**src/rtl/md5_block_padder.sv**
```systemverilog
// md5_block_padder
//
// Pads each accepted phrase into one 512-bit MD5 message block. The layout is
// the message bytes, then 0x80, then zero fill, then the 64-bit little-endian
// bit length. Finished blocks are held in a two-entry FIFO along with a
// sequence tag. Phrases longer than MAX_LEN bytes are consumed, dropped and
// counted.
//
// Ports
//   clk         sole clock, posedge
//   rst         asynchronous active-high reset
//   flush       synchronous clear of FIFO, sequence counter and error state
//   in_valid    phrase presented
//   in_ready    padder can accept (FIFO count < 2), driven from a register
//   in_msg      phrase bytes, byte k at [8k+7:8k]
//   in_len      phrase length in bytes
//   out_valid   block available at FIFO head
//   out_ready   MD5 core takes the head block
//   out_block   padded block at FIFO head, byte k at [8k+7:8k]
//   out_seq     sequence tag of the head block
//   err         sticky drop flag
//   drop_count  saturating count of dropped phrases
module md5_block_padder #(
  parameter int MAX_LEN = 55
) (
  input  logic         clk,
  input  logic         rst,
  input  logic         flush,
  input  logic         in_valid,
  output logic         in_ready,
  input  logic [447:0] in_msg,
  input  logic [7:0]   in_len,
  output logic         out_valid,
  input  logic         out_ready,
  output logic [511:0] out_block,
  output logic [31:0]  out_seq,
  output logic         err,
  output logic [15:0]  drop_count
);

  // Build the padded block. Bytes at or beyond len are masked, never copied.
  function automatic logic [511:0] pad_block(input logic [447:0] msg,
                                             input logic [7:0]   len);
    logic [511:0] blk;
    logic [15:0]  bits;
    blk = 512'd0;
    for (int k = 0; k < 56; k++) begin
      if (k < int'(len)) begin
        blk[8*k +: 8] = msg[8*k +: 8];
      end else if (k == int'(len)) begin
        blk[8*k +: 8] = 8'h80;
      end else begin
        blk[8*k +: 8] = 8'h00;
      end
    end
    // Bit length fits in 16 bits; bytes 58..63 stay zero.
    bits = {5'd0, len, 3'd0};
    blk[455:448] = bits[7:0];
    blk[463:456] = bits[15:8];
    return blk;
  endfunction

  // Head entry drives the outputs directly; tail holds the second entry.
  logic [511:0] head_blk_r, tail_blk_r;
  logic [31:0]  head_seq_r, tail_seq_r;
  logic [1:0]   count_r;
  logic [31:0]  seq_next_r;
  logic         in_ready_r, out_valid_r, err_r;
  logic [15:0]  drop_count_r;

  logic         accept_s, oversize_s, push_s, pop_s, drop_s;
  logic [1:0]   count_nxt_s;
  logic [511:0] pad_s;

  assign in_ready   = in_ready_r;
  assign out_valid  = out_valid_r;
  assign out_block  = head_blk_r;
  assign out_seq    = head_seq_r;
  assign err        = err_r;
  assign drop_count = drop_count_r;

  // Handshake decode, padding and next FIFO occupancy.
  always_comb begin
    accept_s    = in_valid && in_ready_r;
    oversize_s  = (int'(in_len) > MAX_LEN);
    push_s      = accept_s && !oversize_s;
    drop_s      = accept_s && oversize_s;
    pop_s       = out_valid_r && out_ready;
    pad_s       = pad_block(in_msg, in_len);
    count_nxt_s = count_r;
    case ({push_s, pop_s})
      2'b10:   count_nxt_s = count_r + 2'd1;
      2'b01:   count_nxt_s = count_r - 2'd1;
      default: count_nxt_s = count_r;
    endcase
  end

  // FIFO storage, occupancy flags, sequence counter and drop accounting.
  always_ff @(posedge clk or posedge rst) begin
    if (rst) begin
      head_blk_r   <= 512'd0;
      tail_blk_r   <= 512'd0;
      head_seq_r   <= 32'd0;
      tail_seq_r   <= 32'd0;
      count_r      <= 2'd0;
      seq_next_r   <= 32'd0;
      in_ready_r   <= 1'b1;
      out_valid_r  <= 1'b0;
      err_r        <= 1'b0;
      drop_count_r <= 16'd0;
    end else if (flush) begin
      // Flush beats any push or pop presented in the same cycle.
      count_r      <= 2'd0;
      seq_next_r   <= 32'd0;
      in_ready_r   <= 1'b1;
      out_valid_r  <= 1'b0;
      err_r        <= 1'b0;
      drop_count_r <= 16'd0;
    end else begin
      case (count_r)
        2'd0: begin
          if (push_s) begin
            head_blk_r <= pad_s;
            head_seq_r <= seq_next_r;
          end
        end
        2'd1: begin
          // Push with pop at one entry replaces the head in place.
          if (push_s && pop_s) begin
            head_blk_r <= pad_s;
            head_seq_r <= seq_next_r;
          end else if (push_s) begin
            tail_blk_r <= pad_s;
            tail_seq_r <= seq_next_r;
          end
        end
        2'd2: begin
          if (pop_s) begin
            head_blk_r <= tail_blk_r;
            head_seq_r <= tail_seq_r;
          end
        end
        default: begin
          head_blk_r <= head_blk_r;
        end
      endcase
      if (push_s) begin
        seq_next_r <= seq_next_r + 32'd1;
      end
      if (drop_s) begin
        err_r <= 1'b1;
        if (drop_count_r != 16'hFFFF) begin
          drop_count_r <= drop_count_r + 16'd1;
        end
      end
      count_r     <= count_nxt_s;
      in_ready_r  <= (count_nxt_s != 2'd2);
      out_valid_r <= (count_nxt_s != 2'd0);
    end
  end

endmodule

```
**config.mk**
```make
export PLATFORM = ihp-sg13g2
export DESIGN_NAME = md5_block_padder
export DESIGN_NICKNAME = d
export VERILOG_FILES = /design/src/rtl/md5_block_padder.sv
export SDC_FILE = /design/constraint.sdc
export NUM_CORES = 2
export LEC_CHECK = 0
export CORE_ASPECT_RATIO = 1.4
export CORE_MARGIN = 24
export CORE_UTILIZATION = 67
export CTS_BUF_LIST = sg13g2_buf_16
export DETAILED_ROUTE_END_ITERATION = 8
export DONT_BUFFER_PORTS = 1
export GPL_TIMING_DRIVEN = 0
export PLACE_DENSITY = 0.95
export SLEW_MARGIN = 30
export SYNTH_ARGS = -nofsm -noshare
export SYNTH_HDL_FRONTEND = slang
export SYNTH_SLANG_ARGS = --single-unit
```
**constraint.sdc**
```tcl
create_clock -name clk -period 32.8 [get_ports clk]
set_clock_uncertainty 0.05 [all_clocks]
set_input_delay 4.92 -clock clk [delete_from_list [all_inputs] [get_ports clk]]
set_output_delay 4.92 -clock clk [all_outputs]
set_load 0.02 [all_outputs]
```
### Yosys cells after proc, flatten, opt, wreduce, memory -nomap -nowiden

Cells that the tools add are included.
W data, S select, Z words.

| cells by class | value |
|---|---|
| add/sub/neg operators | 4 |
| multipliers | 0 |
| divide/modulo/power cells | 0 |
| order comparisons | 57 |
| eq/ne operators | 64 |
| shift operators | 0 |
| muxes and demuxes | 131 |
| bitwise logic cells | 2 |
| reduce and logical (&&, ||, !) cells | 16 |

Operators with widths:

| kind | count |
|---|---|
| $mux W512 | 3 |
| $pmux W512 S3 | 1 |
| $mux W8 | 112 |
| $eq A7 B8 Y1 const A | 24 |
| $lt A6 B8 Y1 const A | 24 |
| $mux W32 | 5 |
| $eq A6 B8 Y1 const A | 16 |
| $lt A5 B8 Y1 const A | 16 |
| $pmux W32 S3 | 1 |
| $eq A5 B8 Y1 const A | 8 |
| $lt A4 B8 Y1 const A | 8 |
| $mux W16 | 3 |
| $add A32 B1 Y32 const B | 1 |
| $eq A4 B8 Y1 const A | 4 |
| $lt A3 B8 Y1 const A | 4 |
| $add A16 B1 Y16 const B | 1 |
| $eq A3 B8 Y1 const A | 2 |
| $lt A1 B8 Y1 const A | 2 |
| $lt A2 B8 Y1 const A | 2 |
| $ne A16 B16 Y1 const B | 1 |
| $eq A2 B8 Y1 const A | 1 |
| $gt A8 B6 Y1 const B | 1 |
| $logic_not A8 Y1 | 1 |
| $ne A2 B2 Y1 const B | 4 |
| other kinds (16) | 29 |

| storage, ports and cells | value |
|---|---|
| flip-flop bits (word level) | 1085 |
| latch bits | 0 |
| memory bits (writable) | 0 |
| memory bits (read-only) | 0 |
| output and inout bits | 563 |
| word-level logic and storage cells | 284 |
| memories | 0 |

### Depth between registers and ports, before layout

| depth | value |
|---|---|
| word-level depth | 7 |
| depth in mapped cells | 12 |
| mapped depth without buffers | 5 |

### Least setup slack after synthesis

No wires, ideal clock.

| timing path | value |
|---|---|
| path kind | input port to flip-flop |
| start point | input port in_len[6] |
| end point | register head_blk_r[177] (netlist: out_block[177]) |
| library setup time | 119 ps |
| arrival time | 5966 ps |
| data required time | 32631 ps |
| path slack | 26665 ps |
| cell stages on the path | 11 |
| buffers on the path | 6 |
| cell sequence | buf_8 -> or2_1 -> buf_4 -> nor3_2 -> buf_4 -> a21o_1 -> buf_2 -> buf_8 -> buf_8 -> mux2_1 -> a21o_1 |

| on the way | value |
|---|---|
| cells in the longest elaborated chain, start to end | 6 |

RTL lines:

| element | line | source |
|---|---|---|
| from (decl) | 32 | `input logic [7:0] in_len,` |
| $gt A8 B6 Y1 | 85 | `oversize_s = (int'(in_len) > MAX_LEN);` |
| $logic_not A1 Y1 | 86 | `push_s = accept_s && !oversize_s;` |
| $logic_and A1 B1 Y1 | 86 |  |
| $logic_and A1 B1 Y1 | 129 | `if (push_s && pop_s) begin` |
| $ne A2 B2 Y1 (no line) | n/a |  |
| $reduce_and A5 Y1 (no line) | n/a |  |
| to (signal assigned) | 130 | `head_blk_r <= pad_s;` |
| to (signal assigned) | 139 | `head_blk_r <= tail_blk_r;` |
| to (signal assigned) | 144 | `head_blk_r <= head_blk_r;` |
| to (decl) | 64 | `logic [511:0] head_blk_r, tail_blk_r;` |

Several ways; a longest one is shown, not always the timed one. The select of a mux whose other input is x is not followed.
A chain may end at the register's enable or synchronous reset.

### Worst setup path after layout

| timing path | value |
|---|---|
| start point | input port flush |
| end point | register head_blk_r[347] (netlist: out_block[347]) |

| on the way | value |
|---|---|
| cells in the longest elaborated chain, start to end | 2 |

RTL lines:

| element | line | source |
|---|---|---|
| from (decl) | 28 | `input logic flush,` |
| $not A1 Y1 (no line) | n/a |  |
| $reduce_and A5 Y1 (no line) | n/a |  |
| to (signal assigned) | 123 | `head_blk_r <= pad_s;` |
| to (signal assigned) | 130 |  |
| to (signal assigned) | 139 |  |

Every way passes these cells.

==> metrics <==
fin worst setup slack 25.63 ns; die area 171000 µm²; Arrival @ worst endpoint 7.41 ns; WL Metal2 126 mm; I/O pins 1024; clock latency on the worst-skew pair 0.41 ns; R2R setup slack 29.97 ns; # DRC 0; Hold/Removal Path Class flip-flop to flip-flop; max-fanout violation count 1; Layout fillers 4336; Max-slew headroom 77.4%; Core ar. 132000 µm²; capturing point of the worst reg2reg path out_block[347]; num tapcells 0; number of core rows 113; Crit-path slowest cell buf_1; largest net degree at the start of global routing 17; share of layout cells above drive strength 1 9.86%; initial antenna violation count 2; CTS Hold Bufs 0; drt wl/cell 53.9 µm; final wirelength 316 mm; Die H 480 µm; CP Data Required Time 33.04 ns; crit path cell chain buf_2 > buf_1 > or2_1 > a21oi_1 > a21o_1 > buf_2 > buf_8 > buf_1 > buf_8 > buf_1 > buf_8 > buf_1 > mux2_1; Crit path top cell by count buf_1; antenna viol nets, final 0; clock power share 29.3%; Worst Setup Start Kind primary input; Pwr Total 4.13 mW; setup violators final 0; Vias 49000; DP HPWL 235 mm; post-place setup slack 25.26 ns; sequential cell area fraction in the yosys report 56.5%; hold path cells 1; crit path time final 7.17 ns; cts bufs inserted 178; via count of the first global-routing pass 44400; hold path startpoint tail_blk_r[457]; die width 356 µm; Crit Path Class primary input to flip-flop; Vias/cell 8.36; Metal4 wire length 52.2 mm; CP peak stage delay 0.33 ns; ANT cells 0; DRT iter0 DRCs 6598; Hold Violations, Final 0; post-cts resize count 0; htree depth 5; Root Driver buf_16; failing checks max-fanout violations; first-pass GRT wire length 430 mm; drt pass-1 iters 5; Mean Syn Cell Area 17.5 µm²; Max FO, Critical Path 8; Synth Warn # 1; Tot GR Track Use 23.1%; Static Leak 2850 nW; worst-margin pin slew 0.566 ns; pwr dens 40.7 nW/µm²; Int Power 3.11 mW; Sw Ratio 24.6%; sequential share of power 60.9%; CTS tree done; Psw 1.02 mW; Hold Path Sink tail_blk_r[457]; Worst-path clk slew 0.02 ns; maximum clock rate 140 MHz; post-synth cell types 35; outcome complete, but fails checks; area delta synth->final 13.8%; area of the multi-input gates 30700 µm²; global placer's final weighted congestion 0.704; synthesis-stage register bit count 1029; Fin Setup TNS 0 ns; worst r2r src count_r[1]; reg2reg path depth 13; Port Buffer Count 0; FF+latch area 50400 µm²; Metal3 wire length 128 mm; Synth Flop Type dfrbpq_1; maxcap violations 0; Post-Synthesis Cells 5101; Post-CTS Setup Repair Bufs 0; Logic pwr share 9.9%; Max Slew Vio Count 0; period utilization 21.9%; clock tree sinks 1029; VDD IR max 1150 µV; total gr overflow 0; Worst Setup End Kind flip-flop; clock tree buffer depth 4; Nets 6322; RSZ-0062 raised after global routing false; final hold slack 0.227 ns; Initial Utilization 67.8%; post-synthesis cell area 89300 µm²
kinds of logic (layout without fill, tap and decap cells):
| logic type | after synthesis | after routing | share of synthesized area [%] |
|---|---|---|---|
| compound gates | 1334 | 1334 | 14.3 |
| buf+inv | 908 | 1613 | 9.08 |
| xor+xnor | 28 | 28 | 0.455 |
| simple gates | 1506 | 1506 | 13.7 |
| mux | 295 | 295 | 6.00 |
| other cells | 1 | 56 | 0.00813 |
| flops | 1029 | 1029 | 56.5 |
cell type report:
cell class	instances	share of cell area, %
clock inverter	1	0.0107
timing repair buffer	525	3.75
sequential	1029	49.6
buffer	564	6.13
tie	56	0.400
inverter	344	1.84
clock buffer	179	7.99
multi-input combinational	3163	30.3
cell usage in the layout, fill, tap and decap left out, types with 74 or more instances in the layout:
cell type,n
nor2_1,151
dfrbpq_1,1029
o21ai_1,727
buf_4,131
nand2_1,815
nand3_1,279
buf_16,179
a22oi_1,229
buf_2,204
a21oi_1,322
mux2_1,295
inv_1,344
and2_1,74
buf_1,704
registers in the layout, summed over array words and instances, names as in the netlist:
| signal | flops |
|---|---|
| out_block | 456 |
| drop_count | 16 |
| out_seq | 32 |
| tail_seq_r | 32 |
| out_valid | 1 |
| count_r | 2 |
| err | 1 |
| in_ready | 1 |
| seq_next_r | 32 |
| tail_blk_r | 456 |
routing by layer:
layer	vias to the layer above	GRT usage, %	part of all wire (%)
Metal1	19400	-	-
Metal2	23400	52.4	40
Metal3	5640	33.4	41
Metal4	569	7.45	17
Metal5	-	1.51	2.9
synth_stat cells, types with 8 or more instances:
master / n / share of area [%]
buf_8: 50 / 1.3
a21oi_1: 322 / 3.3
nand2b_1: 60 / 0.61
a22oi_1: 229 / 2.8
nand2_1: 815 / 6.6
nor3_1: 22 / 0.22
nand3_1: 279 / 2.8
mux2_1: 295 / 6.0
o21ai_1: 727 / 7.4
xnor2_1: 21 / 0.34
and4_1: 15 / 0.24
or3_1: 9 / 0.13
inv_1: 344 / 2.1
a221oi_1: 18 / 0.29
buf_1: 179 / 1.5
and3_1: 8 / 0.11
dfrbpq_1: 1029 / 56
buf_4: 131 / 2.1
buf_2: 204 / 2.1
or2_1: 10 / 0.10
and2_1: 74 / 0.75
nor2b_1: 18 / 0.18
nor4_1: 13 / 0.16
nand4_1: 10 / 0.12
a21o_1: 37 / 0.53
nor2_1: 151 / 1.2
power groups by stage:
stage	registers [mW]	logic, mW	clock network [mW]
2_1_floorplan	2.50	0.259	0
3_3_place_gp	2.65	0.314	0
3_5_place_dp	2.51	0.361	0
4_1_cts	2.51	0.389	1.19
5_1_grt	2.53	0.434	1.23
6_report	2.52	0.407	1.21
worst max-delay path: cells and delay by family:
kind | cells | cell delay (ns)
compound gates | 2 | 0.26
mux | 1 | 0.24
buf+inv | 9 | 1.82
simple gates | 1 | 0.16
how the worst max path moves through the flow:
stage,cells after the start,slack (ns),from,end
after floorplan,1,10.40,rst,count_r[0]
after global placement,1,4.39,rst,tail_blk_r[241]
after detailed placement,13,25.26,flush,out_block[347]
after CTS,13,25.74,flush,out_block[346]
after global routing,13,25.60,flush,out_block[344]
final,13,25.63,flush,out_block[347]
through the flow:
stage	std cells	utilization [%]	cell area (µm²)
final	5861	77.2	102000
after global routing	5861	77.2	102000
after CTS	5860	77.2	102000
after detailed placement	5680	71.0	93500
after global placement	5156	68.1	89700
after floorplan	5156	-	89700
(Power assumes the default switching activity.)
